$ cat config.mk
export PLATFORM = ihp-sg13g2
export DESIGN_NAME = uart_cmd_rx
export DESIGN_NICKNAME = d
export VERILOG_FILES = /design/src/rtl/uart_cmd_rx.sv
export SDC_FILE = /design/constraint.sdc
export NUM_CORES = 1
export LEC_CHECK = 0
export BUFFER_PORTS_ARGS = -buffer_cell sg13g2_buf_2
export CORE_UTILIZATION = 53
export DETAILED_ROUTE_END_ITERATION = 6
export PLACE_DENSITY = 0.77
export SLEW_MARGIN = 10
export SYNTH_ARGS = -nofsm -noshare
export SYNTH_HDL_FRONTEND = slang
export SYNTH_SLANG_ARGS = --single-unit
$ cat constraint.sdc
create_clock -name clk -period 1.88 [get_ports clk]
set_input_delay 0.282 -clock clk [delete_from_list [all_inputs] [get_ports clk]]
set_output_delay 0.282 -clock clk [all_outputs]
set_load 0.1 [all_outputs]
$ cat src/rtl/uart_cmd_rx.sv
// uart_cmd_rx: 8N1 UART receiver plus framed-command parser for the scope capture configuration.
// Latency: rx_byte_valid at the stop-bit sample point; config update and cmd_ok 1 clk after the last byte.
// Backpressure: none; the serial line cannot be stalled, so every byte is consumed as it arrives.
//
// Optional build macro: CMD_CHECKSUM_EN
//   defined     -> 4-byte frame SYNC,CMD,DATA,SUM with SUM = (CMD+DATA) mod 256
//   not defined -> 3-byte frame SYNC,CMD,DATA
//
// Ports:
//   clk, rst                   system clock (27 MHz) and asynchronous active-high reset
//   uart_rx                    serial input, idle high, asynchronous to clk
//   rx_byte / rx_byte_valid    last good byte and its 1-clk strobe
//   frame_err                  1-clk pulse when the stop bit samples low
//   cfg_rate, cfg_trig_level   8-bit capture settings
//   cfg_run, cfg_trig_edge     run enable and trigger edge (0 rising, 1 falling)
//   arm_pulse                  1-clk arm strobe, coincident with cmd_ok
//   cmd_ok / cmd_err           1-clk command applied / command rejected or timed out
module uart_cmd_rx #(
  parameter int         DELAY_FRAMES = 234,
  parameter int         TIMEOUT_CLKS = 270000,
  parameter logic [7:0] SYNC_BYTE    = 8'hA5
) (
  input  logic       clk,
  input  logic       rst,
  input  logic       uart_rx,
  output logic [7:0] rx_byte,
  output logic       rx_byte_valid,
  output logic       frame_err,
  output logic [7:0] cfg_rate,
  output logic [7:0] cfg_trig_level,
  output logic       cfg_run,
  output logic       cfg_trig_edge,
  output logic       arm_pulse,
  output logic       cmd_ok,
  output logic       cmd_err
);

  localparam int CW = $clog2(DELAY_FRAMES);
  localparam int TW = $clog2(TIMEOUT_CLKS);
  localparam logic [CW-1:0] BIT_LAST  = CW'(DELAY_FRAMES - 1);
  localparam logic [CW-1:0] HALF_LAST = CW'(DELAY_FRAMES / 2 - 1);
  localparam logic [TW-1:0] TO_LAST   = TW'(TIMEOUT_CLKS - 1);

  localparam logic [1:0] RX_IDLE  = 2'd0;
  localparam logic [1:0] RX_START = 2'd1;
  localparam logic [1:0] RX_DATA  = 2'd2;
  localparam logic [1:0] RX_STOP  = 2'd3;

  localparam logic [1:0] P_SYNC = 2'd0;
  localparam logic [1:0] P_CMD  = 2'd1;
  localparam logic [1:0] P_DATA = 2'd2;
`ifdef CMD_CHECKSUM_EN
  localparam logic [1:0] P_SUM  = 2'd3;
`endif

  // ---------------- UART receiver ----------------
  logic          r_rx_s1;
  logic          r_rx_s2;
  logic          r_rx_prev;
  logic [1:0]    r_rx_state;
  logic [CW-1:0] r_clk_cnt;
  logic [2:0]    r_bit_idx;
  logic [7:0]    r_shift;

  always_ff @(posedge clk or posedge rst) begin
    if (rst) begin
      r_rx_s1       <= 1'b1;
      r_rx_s2       <= 1'b1;
      r_rx_prev     <= 1'b1;
      r_rx_state    <= RX_IDLE;
      r_clk_cnt     <= '0;
      r_bit_idx     <= '0;
      r_shift       <= '0;
      rx_byte       <= '0;
      rx_byte_valid <= 1'b0;
      frame_err     <= 1'b0;
    end else begin
      r_rx_s1       <= uart_rx;
      r_rx_s2       <= r_rx_s1;
      r_rx_prev     <= r_rx_s2;
      rx_byte_valid <= 1'b0;
      frame_err     <= 1'b0;
      case (r_rx_state)
        RX_IDLE: begin
          r_clk_cnt <= '0;
          r_bit_idx <= '0;
          // Edge-triggered start: a line stuck low has prev=0 and cannot retrigger.
          if (r_rx_prev && !r_rx_s2) r_rx_state <= RX_START;
        end
        RX_START: begin
          if (r_clk_cnt == HALF_LAST) begin
            // Mid start bit: high again means it was a glitch.
            r_clk_cnt  <= '0;
            r_rx_state <= r_rx_s2 ? RX_IDLE : RX_DATA;
          end else begin
            r_clk_cnt <= r_clk_cnt + 1'b1;
          end
        end
        RX_DATA: begin
          if (r_clk_cnt == BIT_LAST) begin
            r_clk_cnt <= '0;
            r_shift   <= {r_rx_s2, r_shift[7:1]};
            r_bit_idx <= r_bit_idx + 1'b1;
            if (r_bit_idx == 3'd7) r_rx_state <= RX_STOP;
          end else begin
            r_clk_cnt <= r_clk_cnt + 1'b1;
          end
        end
        RX_STOP: begin
          if (r_clk_cnt == BIT_LAST) begin
            r_clk_cnt  <= '0;
            r_rx_state <= RX_IDLE;
            if (r_rx_s2) begin
              rx_byte       <= r_shift;
              rx_byte_valid <= 1'b1;
            end else begin
              frame_err <= 1'b1;
            end
          end else begin
            r_clk_cnt <= r_clk_cnt + 1'b1;
          end
        end
        default: r_rx_state <= RX_IDLE;
      endcase
    end
  end

  // ---------------- Command parser ----------------
  logic [1:0]    r_p_state;
  logic [7:0]    r_cmd;
  logic [TW-1:0] r_to_cnt;
`ifdef CMD_CHECKSUM_EN
  logic [7:0]    r_data;
  logic [7:0]    w_sum;
  assign w_sum = r_cmd + r_data;
`endif

  logic       w_final;
  logic       w_sum_bad;
  logic       w_known;
  logic [7:0] w_exec_data;

  // w_final marks the byte that completes a frame; execution lands on the next edge.
  always_comb begin
    w_final     = 1'b0;
    w_sum_bad   = 1'b0;
    w_exec_data = rx_byte;
`ifdef CMD_CHECKSUM_EN
    w_final     = rx_byte_valid && (r_p_state == P_SUM);
    w_sum_bad   = (rx_byte != w_sum);
    w_exec_data = r_data;
`else
    w_final     = rx_byte_valid && (r_p_state == P_DATA);
`endif
  end

  assign w_known = (r_cmd == 8'h01) || (r_cmd == 8'h02) || (r_cmd == 8'h03) || (r_cmd == 8'h04);

  always_ff @(posedge clk or posedge rst) begin
    if (rst) begin
      r_p_state      <= P_SYNC;
      r_cmd          <= '0;
`ifdef CMD_CHECKSUM_EN
      r_data         <= '0;
`endif
      r_to_cnt       <= '0;
      cfg_rate       <= 8'h64;
      cfg_trig_level <= 8'h80;
      cfg_run        <= 1'b0;
      cfg_trig_edge  <= 1'b0;
      arm_pulse      <= 1'b0;
      cmd_ok         <= 1'b0;
      cmd_err        <= 1'b0;
    end else begin
      arm_pulse <= 1'b0;
      cmd_ok    <= 1'b0;
      cmd_err   <= 1'b0;

      // A byte beats a coincident timeout; frame_err aborts silently.
      if (rx_byte_valid) begin
        r_to_cnt <= '0;
        case (r_p_state)
          P_SYNC: if (rx_byte == SYNC_BYTE) r_p_state <= P_CMD;
          P_CMD: begin
            r_cmd     <= rx_byte;
            r_p_state <= P_DATA;
          end
`ifdef CMD_CHECKSUM_EN
          P_DATA: begin
            r_data    <= rx_byte;
            r_p_state <= P_SUM;
          end
`endif
          default: r_p_state <= P_SYNC;
        endcase
      end else if (frame_err) begin
        r_to_cnt  <= '0;
        r_p_state <= P_SYNC;
      end else if (r_p_state != P_SYNC) begin
        if (r_to_cnt == TO_LAST) begin
          r_to_cnt  <= '0;
          r_p_state <= P_SYNC;
          cmd_err   <= 1'b1;
        end else begin
          r_to_cnt <= r_to_cnt + 1'b1;
        end
      end else begin
        r_to_cnt <= '0;
      end

      if (w_final) begin
        if (w_sum_bad || !w_known) begin
          cmd_err <= 1'b1;
        end else begin
          cmd_ok <= 1'b1;
          case (r_cmd)
            8'h01: cfg_rate       <= w_exec_data;
            8'h02: cfg_trig_level <= w_exec_data;
            8'h03: begin
              cfg_run       <= w_exec_data[0];
              cfg_trig_edge <= w_exec_data[1];
            end
            default: arm_pulse <= 1'b1;
          endcase
        end
      end
    end
  end

endmodule

---- Word-level counts from Yosys, hierarchy flattened ----
Cells that the tools add are included.
storage, ports and cells
  flip-flop bits (word level) ............. 84
  latch bits .............................. 0
  RAM bits ................................ 0
  ROM bits ................................ 0
  memories ................................ 0
operators by class
  add/sub/neg operators ................... 3
  $mul .................................... 0
  div/mod/pow operators ................... 0
  order comparisons ....................... 0
  equal/unequal tests ..................... 20
  shifts and indexed selects .............. 0
  multiplexer cells ....................... 39
  bitwise logic cells ..................... 0
  reduce and logical (&&, ||, !) cells .... 23
operators by type and width
  cell                     count
  $mux W19                 4
  $pmux W8 S3              1
  $mux W2                  11
  $add A19 B1 Y19 const B  1
  $eq A19 B19 Y1 const B   1
  $mux W1                  17
  $eq A8 B2 Y1 const B     2
  $eq A8 B8 Y1 const B     2
  $mux W8                  2
  $reduce_and A3 Y1        5
  $ne A2 B2 Y1 const B     5
  $add A8 B1 Y8 const B    1
  $eq A8 B1 Y1 const B     1
  $eq A8 B3 Y1 const B     1
  $eq A8 B7 Y1 const B     1
  $pmux W2 S4              1
  $eq A2 B2 Y1 const B     3
  $pmux W3 S2              1
  $reduce_and A2 Y1        3
  $reduce_bool A3 Y1       2
  $reduce_and A5 Y1        1
  $eq A2 B1 Y1 const B     2
  $logic_not A2 Y1         2
  $pmux W2 S2              1
  other kinds (10)         14

---- Logic depth before layout (Yosys ltp) ----
  word-level depth ........................ 7
  depth in mapped cells ................... 6

---- Worst setup path after synthesis ----
Ideal clock, no wire load.
  kind .................................... register to register
  from .................................... register rx_byte_valid
  to ...................................... register cfg_rate[0]
  setup time .............................. 124 ps
  arrival ................................. 1303 ps
  required time ........................... 1756 ps
  setup slack ............................. 453 ps
  cell stages (with the launch flop) ...... 6
  buffers on the path ..................... 1
  cells stage by stage .................... dfrbpq_1 nand3b_1 nor3_2 nand4_1 buf_1 mux2_1
between the ends
  longest elaborated chain between the ends .. 2
RTL lines
  element                      RTL line  RTL
  from (decl)                  27        output logic rx_byte_valid,
  from (signal assigned)       75        rx_byte_valid <= 1'b0;
  from (signal assigned)       81        rx_byte_valid <= 1'b0;
  from (signal assigned)       115       rx_byte_valid <= 1'b1;
  $logic_and A1 B1 Y1          153       w_final = rx_byte_valid && (r_p_state == P_DATA);
  $reduce_and A3 Y1 (no line)  n/a
  to (signal assigned)         217       8'h01: cfg_rate <= w_exec_data;
  to (decl)                    29        output logic [7:0] cfg_rate,
No other way between the ends.
A chain may end at the register's enable or synchronous reset.

---- Worst setup path after layout ----
  from .................................... register r_clk_cnt[5]
  to ...................................... register rx_byte[4]
between the ends
  longest elaborated chain between the ends .. 2
RTL lines
  element                      RTL line  RTL
  from (decl)                  61        logic [CW-1:0] r_clk_cnt;
  from (signal assigned)       96        r_clk_cnt <= r_clk_cnt + 1'b1;
  from (signal assigned)       106       r_clk_cnt <= r_clk_cnt + 1'b1;
  from (signal assigned)       120       r_clk_cnt <= r_clk_cnt + 1'b1;
  $eq A8 B8 Y1                 110       if (r_clk_cnt == BIT_LAST) begin
  $reduce_and A3 Y1 (no line)  n/a
  to (signal assigned)         114       rx_byte <= r_shift;
  to (decl)                    26        output logic [7:0] rx_byte,
No other way between the ends.

==> summary.md <==
| Metric | Value |
|---|---|
| Fin nets | `slightly above 400` |
| Static Leakage | `338.1 nW` |
| Number of nets with antenna violations after routing | `0` |
| Crit path arrival time | `1.55 ns` |
| Effective utilization at floorplan | `0.5517` |
| Synthesized netlist cell count | `335` |
| Well Taps | `0` |
| Hold Crit Depth | `2` |
| Required time at the worst-slack endpoint | `2.09 ns` |
| Setup Buffers After CTS | `0` |
| Proportion of synthesized chip area in sequential cells | `0.6006` |
| Global-route congestion overflow total | `0` |
| Worst R2R Path Depth | `4` |
| Port Buffers | `33` |
| Clock transition at path regs | `0.03 ns` |
| Largest net degree at the start of global routing | `17` |
| Critical Path End Type | `register` |
| Maximum level of the CTS H-tree | `4` |
| Area of the mapped netlist | `6851 um2` |
| DRC violation count after routing | `0` |
| Startpoint of the worst register-to-register path | `r_clk_cnt[5]$_DFF_PP0_` |
| Estimated wirelength of the detail-placed design | `7796 um` |
| Most common cell in the netlist | `dfrbpq_1` |
| Syn Nets | `around 340` |
| Sum of negative setup slack | `0 ns` |
| Worst slew margin relative to its limit | `0.8271` |
| Worst Hold Path EP | `r_rx_s1$_DFF_PP1_` |
| Power density over the cells | `just over 500 nW/um2` |
| Ratio of cells with drive above 1 in the final layout | `0.1335` |
| Total placed instance area | `7261 um2` |
| Wire length of the first global-routing pass | `17,700 um` |
| First drt pass iteration count | `4` |
| Via/cell ratio | `6.396` |
| List of cells traversed by the critical path | `nand3b_1 -> or3_2 -> nor3_2 -> mux2_1` |
| Wirelength, routed | `10,510 um` |
| Via count of the first global-routing pass | `roughly 2,900` |
| MaxCap Viol Count | `0` |
| Type of the worst setup path | `register to register` |
| Period utilisation layout | `0.7095` |
| Library cell occupying the most area in the post-synthesis netlist | `dfrbpq_1` |
| DR WL/cell | `around 26 um` |
| Final weighted congestion in routability-driven placement | `0.4625` |
| Clock tree from TritonCTS | `done` |
| P&R area growth vs syn | `12.66%` |
| Max clock buf depth | `2` |
| Maximum vdd drop | `5.154 mV` |
| Die width | `148.7 um` |
| Synthesized area per cell | `slightly above 20 um2` |
| Count of different cell masters after synthesis | `27` |
| Root cell of the clock tree | `buf_4` |
| DR vias | `2,635` |
| Skew final | `approximately 0.0033 ns` |
| Iter 0 DRT Violations | `152` |
| Die area | `22,110 um2` |
| Initial antenna violation count | `0` |
| Worst min-delay path startpoint | `uart_rx` |
| TritonCTS Buffers | `17` |
| Insertion delay of the later-clocked pin in the worst-skew pair | `approximately 0.33 ns` |
| Synth top cells by count | `dfrbpq_1 (84), mux2_1 (38), inv_1 (23)` |
| Setup repair after global routing missed its margin | `false` |
| Number of slew-limit violations in the final report | `0` |
| Number of clock sinks seen by CTS | `84` |
| Number of ports placed on the die boundary | `34` |
| Placeable core region | `12,420 um2` |
| Setup crit start kind | `register` |
| Failing checks | `max-fanout violations` |
| Top cells by area in the synthesized netlist | `dfrbpq_1 (60%), mux2_1 (10%), o21ai_1 (2.6%), nand4_1 (2.2%), nand2_1 (2.1%)` |
| Pins over their fanout limit | `1` |
| CP max FO | `8` |
| Cells resized by post-CTS repair | `0` |
| Placement row count | `29` |
| Number of hold violations in the final report | `0` |
| Die height | `approximately 150 um` |
| Total of flip-flops plus latches after synthesis | `84` |
| CTS Hold Bufs | `0` |
| Max Freq | `749.7 MHz` |
| Period minus WS final | `roughly 1.3 ns` |
| Top-area cell type share of the netlist area | `0.6006` |
| Worst Hold Class | `input port to register` |
| Finish-stage setup viols | `0` |
| Maximum cell stage delay along the critical path | `0.30 ns` |
| Total routing usage reported by global routing | `0.07007` |
| Cell with the largest stage delay on the worst path | `nor3_2` |
| Critical register-to-register path endpoint | `rx_byte[4]$_DFFE_PP0P_` |
| Result of the run | `complete, but fails checks` |
| Pin slew with the least headroom to its limit | `0.4334 ns` |
| Post-Layout Inst Area | `approximately 7700 um2` |
| Worst setup slack for register-to-register paths | `around 0.55 ns` |
| Warnings, synthesis | `1` |
| Diode insertion count for antenna repair | `0` |
| Most frequently used flop master after synthesis | `dfrbpq_1` |
## worst max-delay path by stage
stage / startpoint / endpoint / cells past startpoint
floorplan: rx_byte_valid$_DFF_PP0_ / cfg_rate[0]$_DFFE_PP0P_ / 5
global placement: r_clk_cnt[5]$_DFF_PP0_ / rx_byte[0]$_DFFE_PP0P_ / 4
detailed placement: r_clk_cnt[5]$_DFF_PP0_ / rx_byte[4]$_DFFE_PP0P_ / 4
CTS: r_clk_cnt[5]$_DFF_PP0_ / rx_byte[4]$_DFFE_PP0P_ / 4
global route: r_to_cnt[4]$_DFF_PP0_ / r_to_cnt[17]$_DFF_PP0_ / 4
finish: r_clk_cnt[5]$_DFF_PP0_ / rx_byte[4]$_DFFE_PP0P_ / 4
## power by group
group | switching (mW) | internal [mW]
combinational | 0.0902 | 0.0903
clock | 0.452 | 0.660
sequential | 0.0723 | 2.53
## stage by stage
| stage | util | hold slack [ns] | std cells | total power, mW | worst slack [ns] |
|---|---|---|---|---|---|
| after global placement | 0.5847 | 0.1848 | 383 | 2.788 | 0.6356 |
| after CTS | 0.6216 | 0.04133 | 412 | 3.911 | 0.5553 |
| final | 0.6216 | 0.05402 | 412 | 3.892 | 0.5461 |
| after floorplan | - | 0.1836 | 335 | 2.747 | 0.4530 |
| after detailed placement | 0.5847 | 0.1865 | 383 | 2.801 | 0.5703 |
| after global routing | 0.6216 | 0.03104 | 412 | 4.014 | 0.4573 |
## layout make-up
class | instances | area (um2)
clock buffers | 17 | 391.9
clock inverters | 12 | 65.32
fillers | 602 | 4699
inverters | 23 | 127.0
multi-input cells | 217 | 2531
flip-flops and latches | 84 | 4115
repair buffers | 59 | 488.1
## sequential cells by signal, summed over array words and instances, names as in the netlist
register	count
cfg_rate	8
rx_byte_valid	1
r_rx_prev	1
cfg_run	1
r_cmd	8
cmd_err	1
r_clk_cnt	8
arm_pulse	1
r_bit_idx	3
cmd_ok	1
cfg_trig_edge	1
r_p_state	2
r_rx_state	2
r_shift	8
cfg_trig_level	8
frame_err	1
r_to_cnt	19
r_rx_s1	1
rx_byte	8
r_rx_s2	1
## cell usage in the layout (no fill, tap or decap), drive strengths merged
master  Yosys  routed
inv        23      35
nor3       13      13
nand3      12      12
nor4        9       9
buf        11      76
or3         6       6
a21o        2       2
nand2      20      20
a221oi      1       1
nand3b      5       5
and2        3       3
nor2       20      20
and4        8       8
nand4      14      14
or2         1       1
dfrbpq     84      84
nor2b       6       6
o21ai      20      20
xor2       10      10
xnor2       9       9
or4         4       4
mux2       38      38
a21oi       9       9
nand2b      7       7
## cells by family (layout without fill, tap and decap cells)
group,after synthesis,after routing,share of synthesized area
muxes,38,38,0.1006
buffers and inverters,34,111,0.02993
xor gates and xnor gates,19,19,0.04025
DFF,84,84,0.6006
AOI/OAI and AO/OA,32,32,0.04423
and+or+nand+nor,128,128,0.1843
## routing by layer
layer | track usage | vias up | wire, um
Metal5 | 0 | - | 0
Metal2 | 0.1749 | 1212 | 5810
Metal3 | 0.1123 | 31 | 4587
Metal1 | - | 1392 | -
Metal4 | 0 | 0 | 116
## critical path: cells and delay by family, from the launching register on
kind	cells	cell delay [ns]
mux	1	0.23
flops	1	0.24
simple gates	3	0.75
No activity file was read; power rests on OpenSTA's default activity.
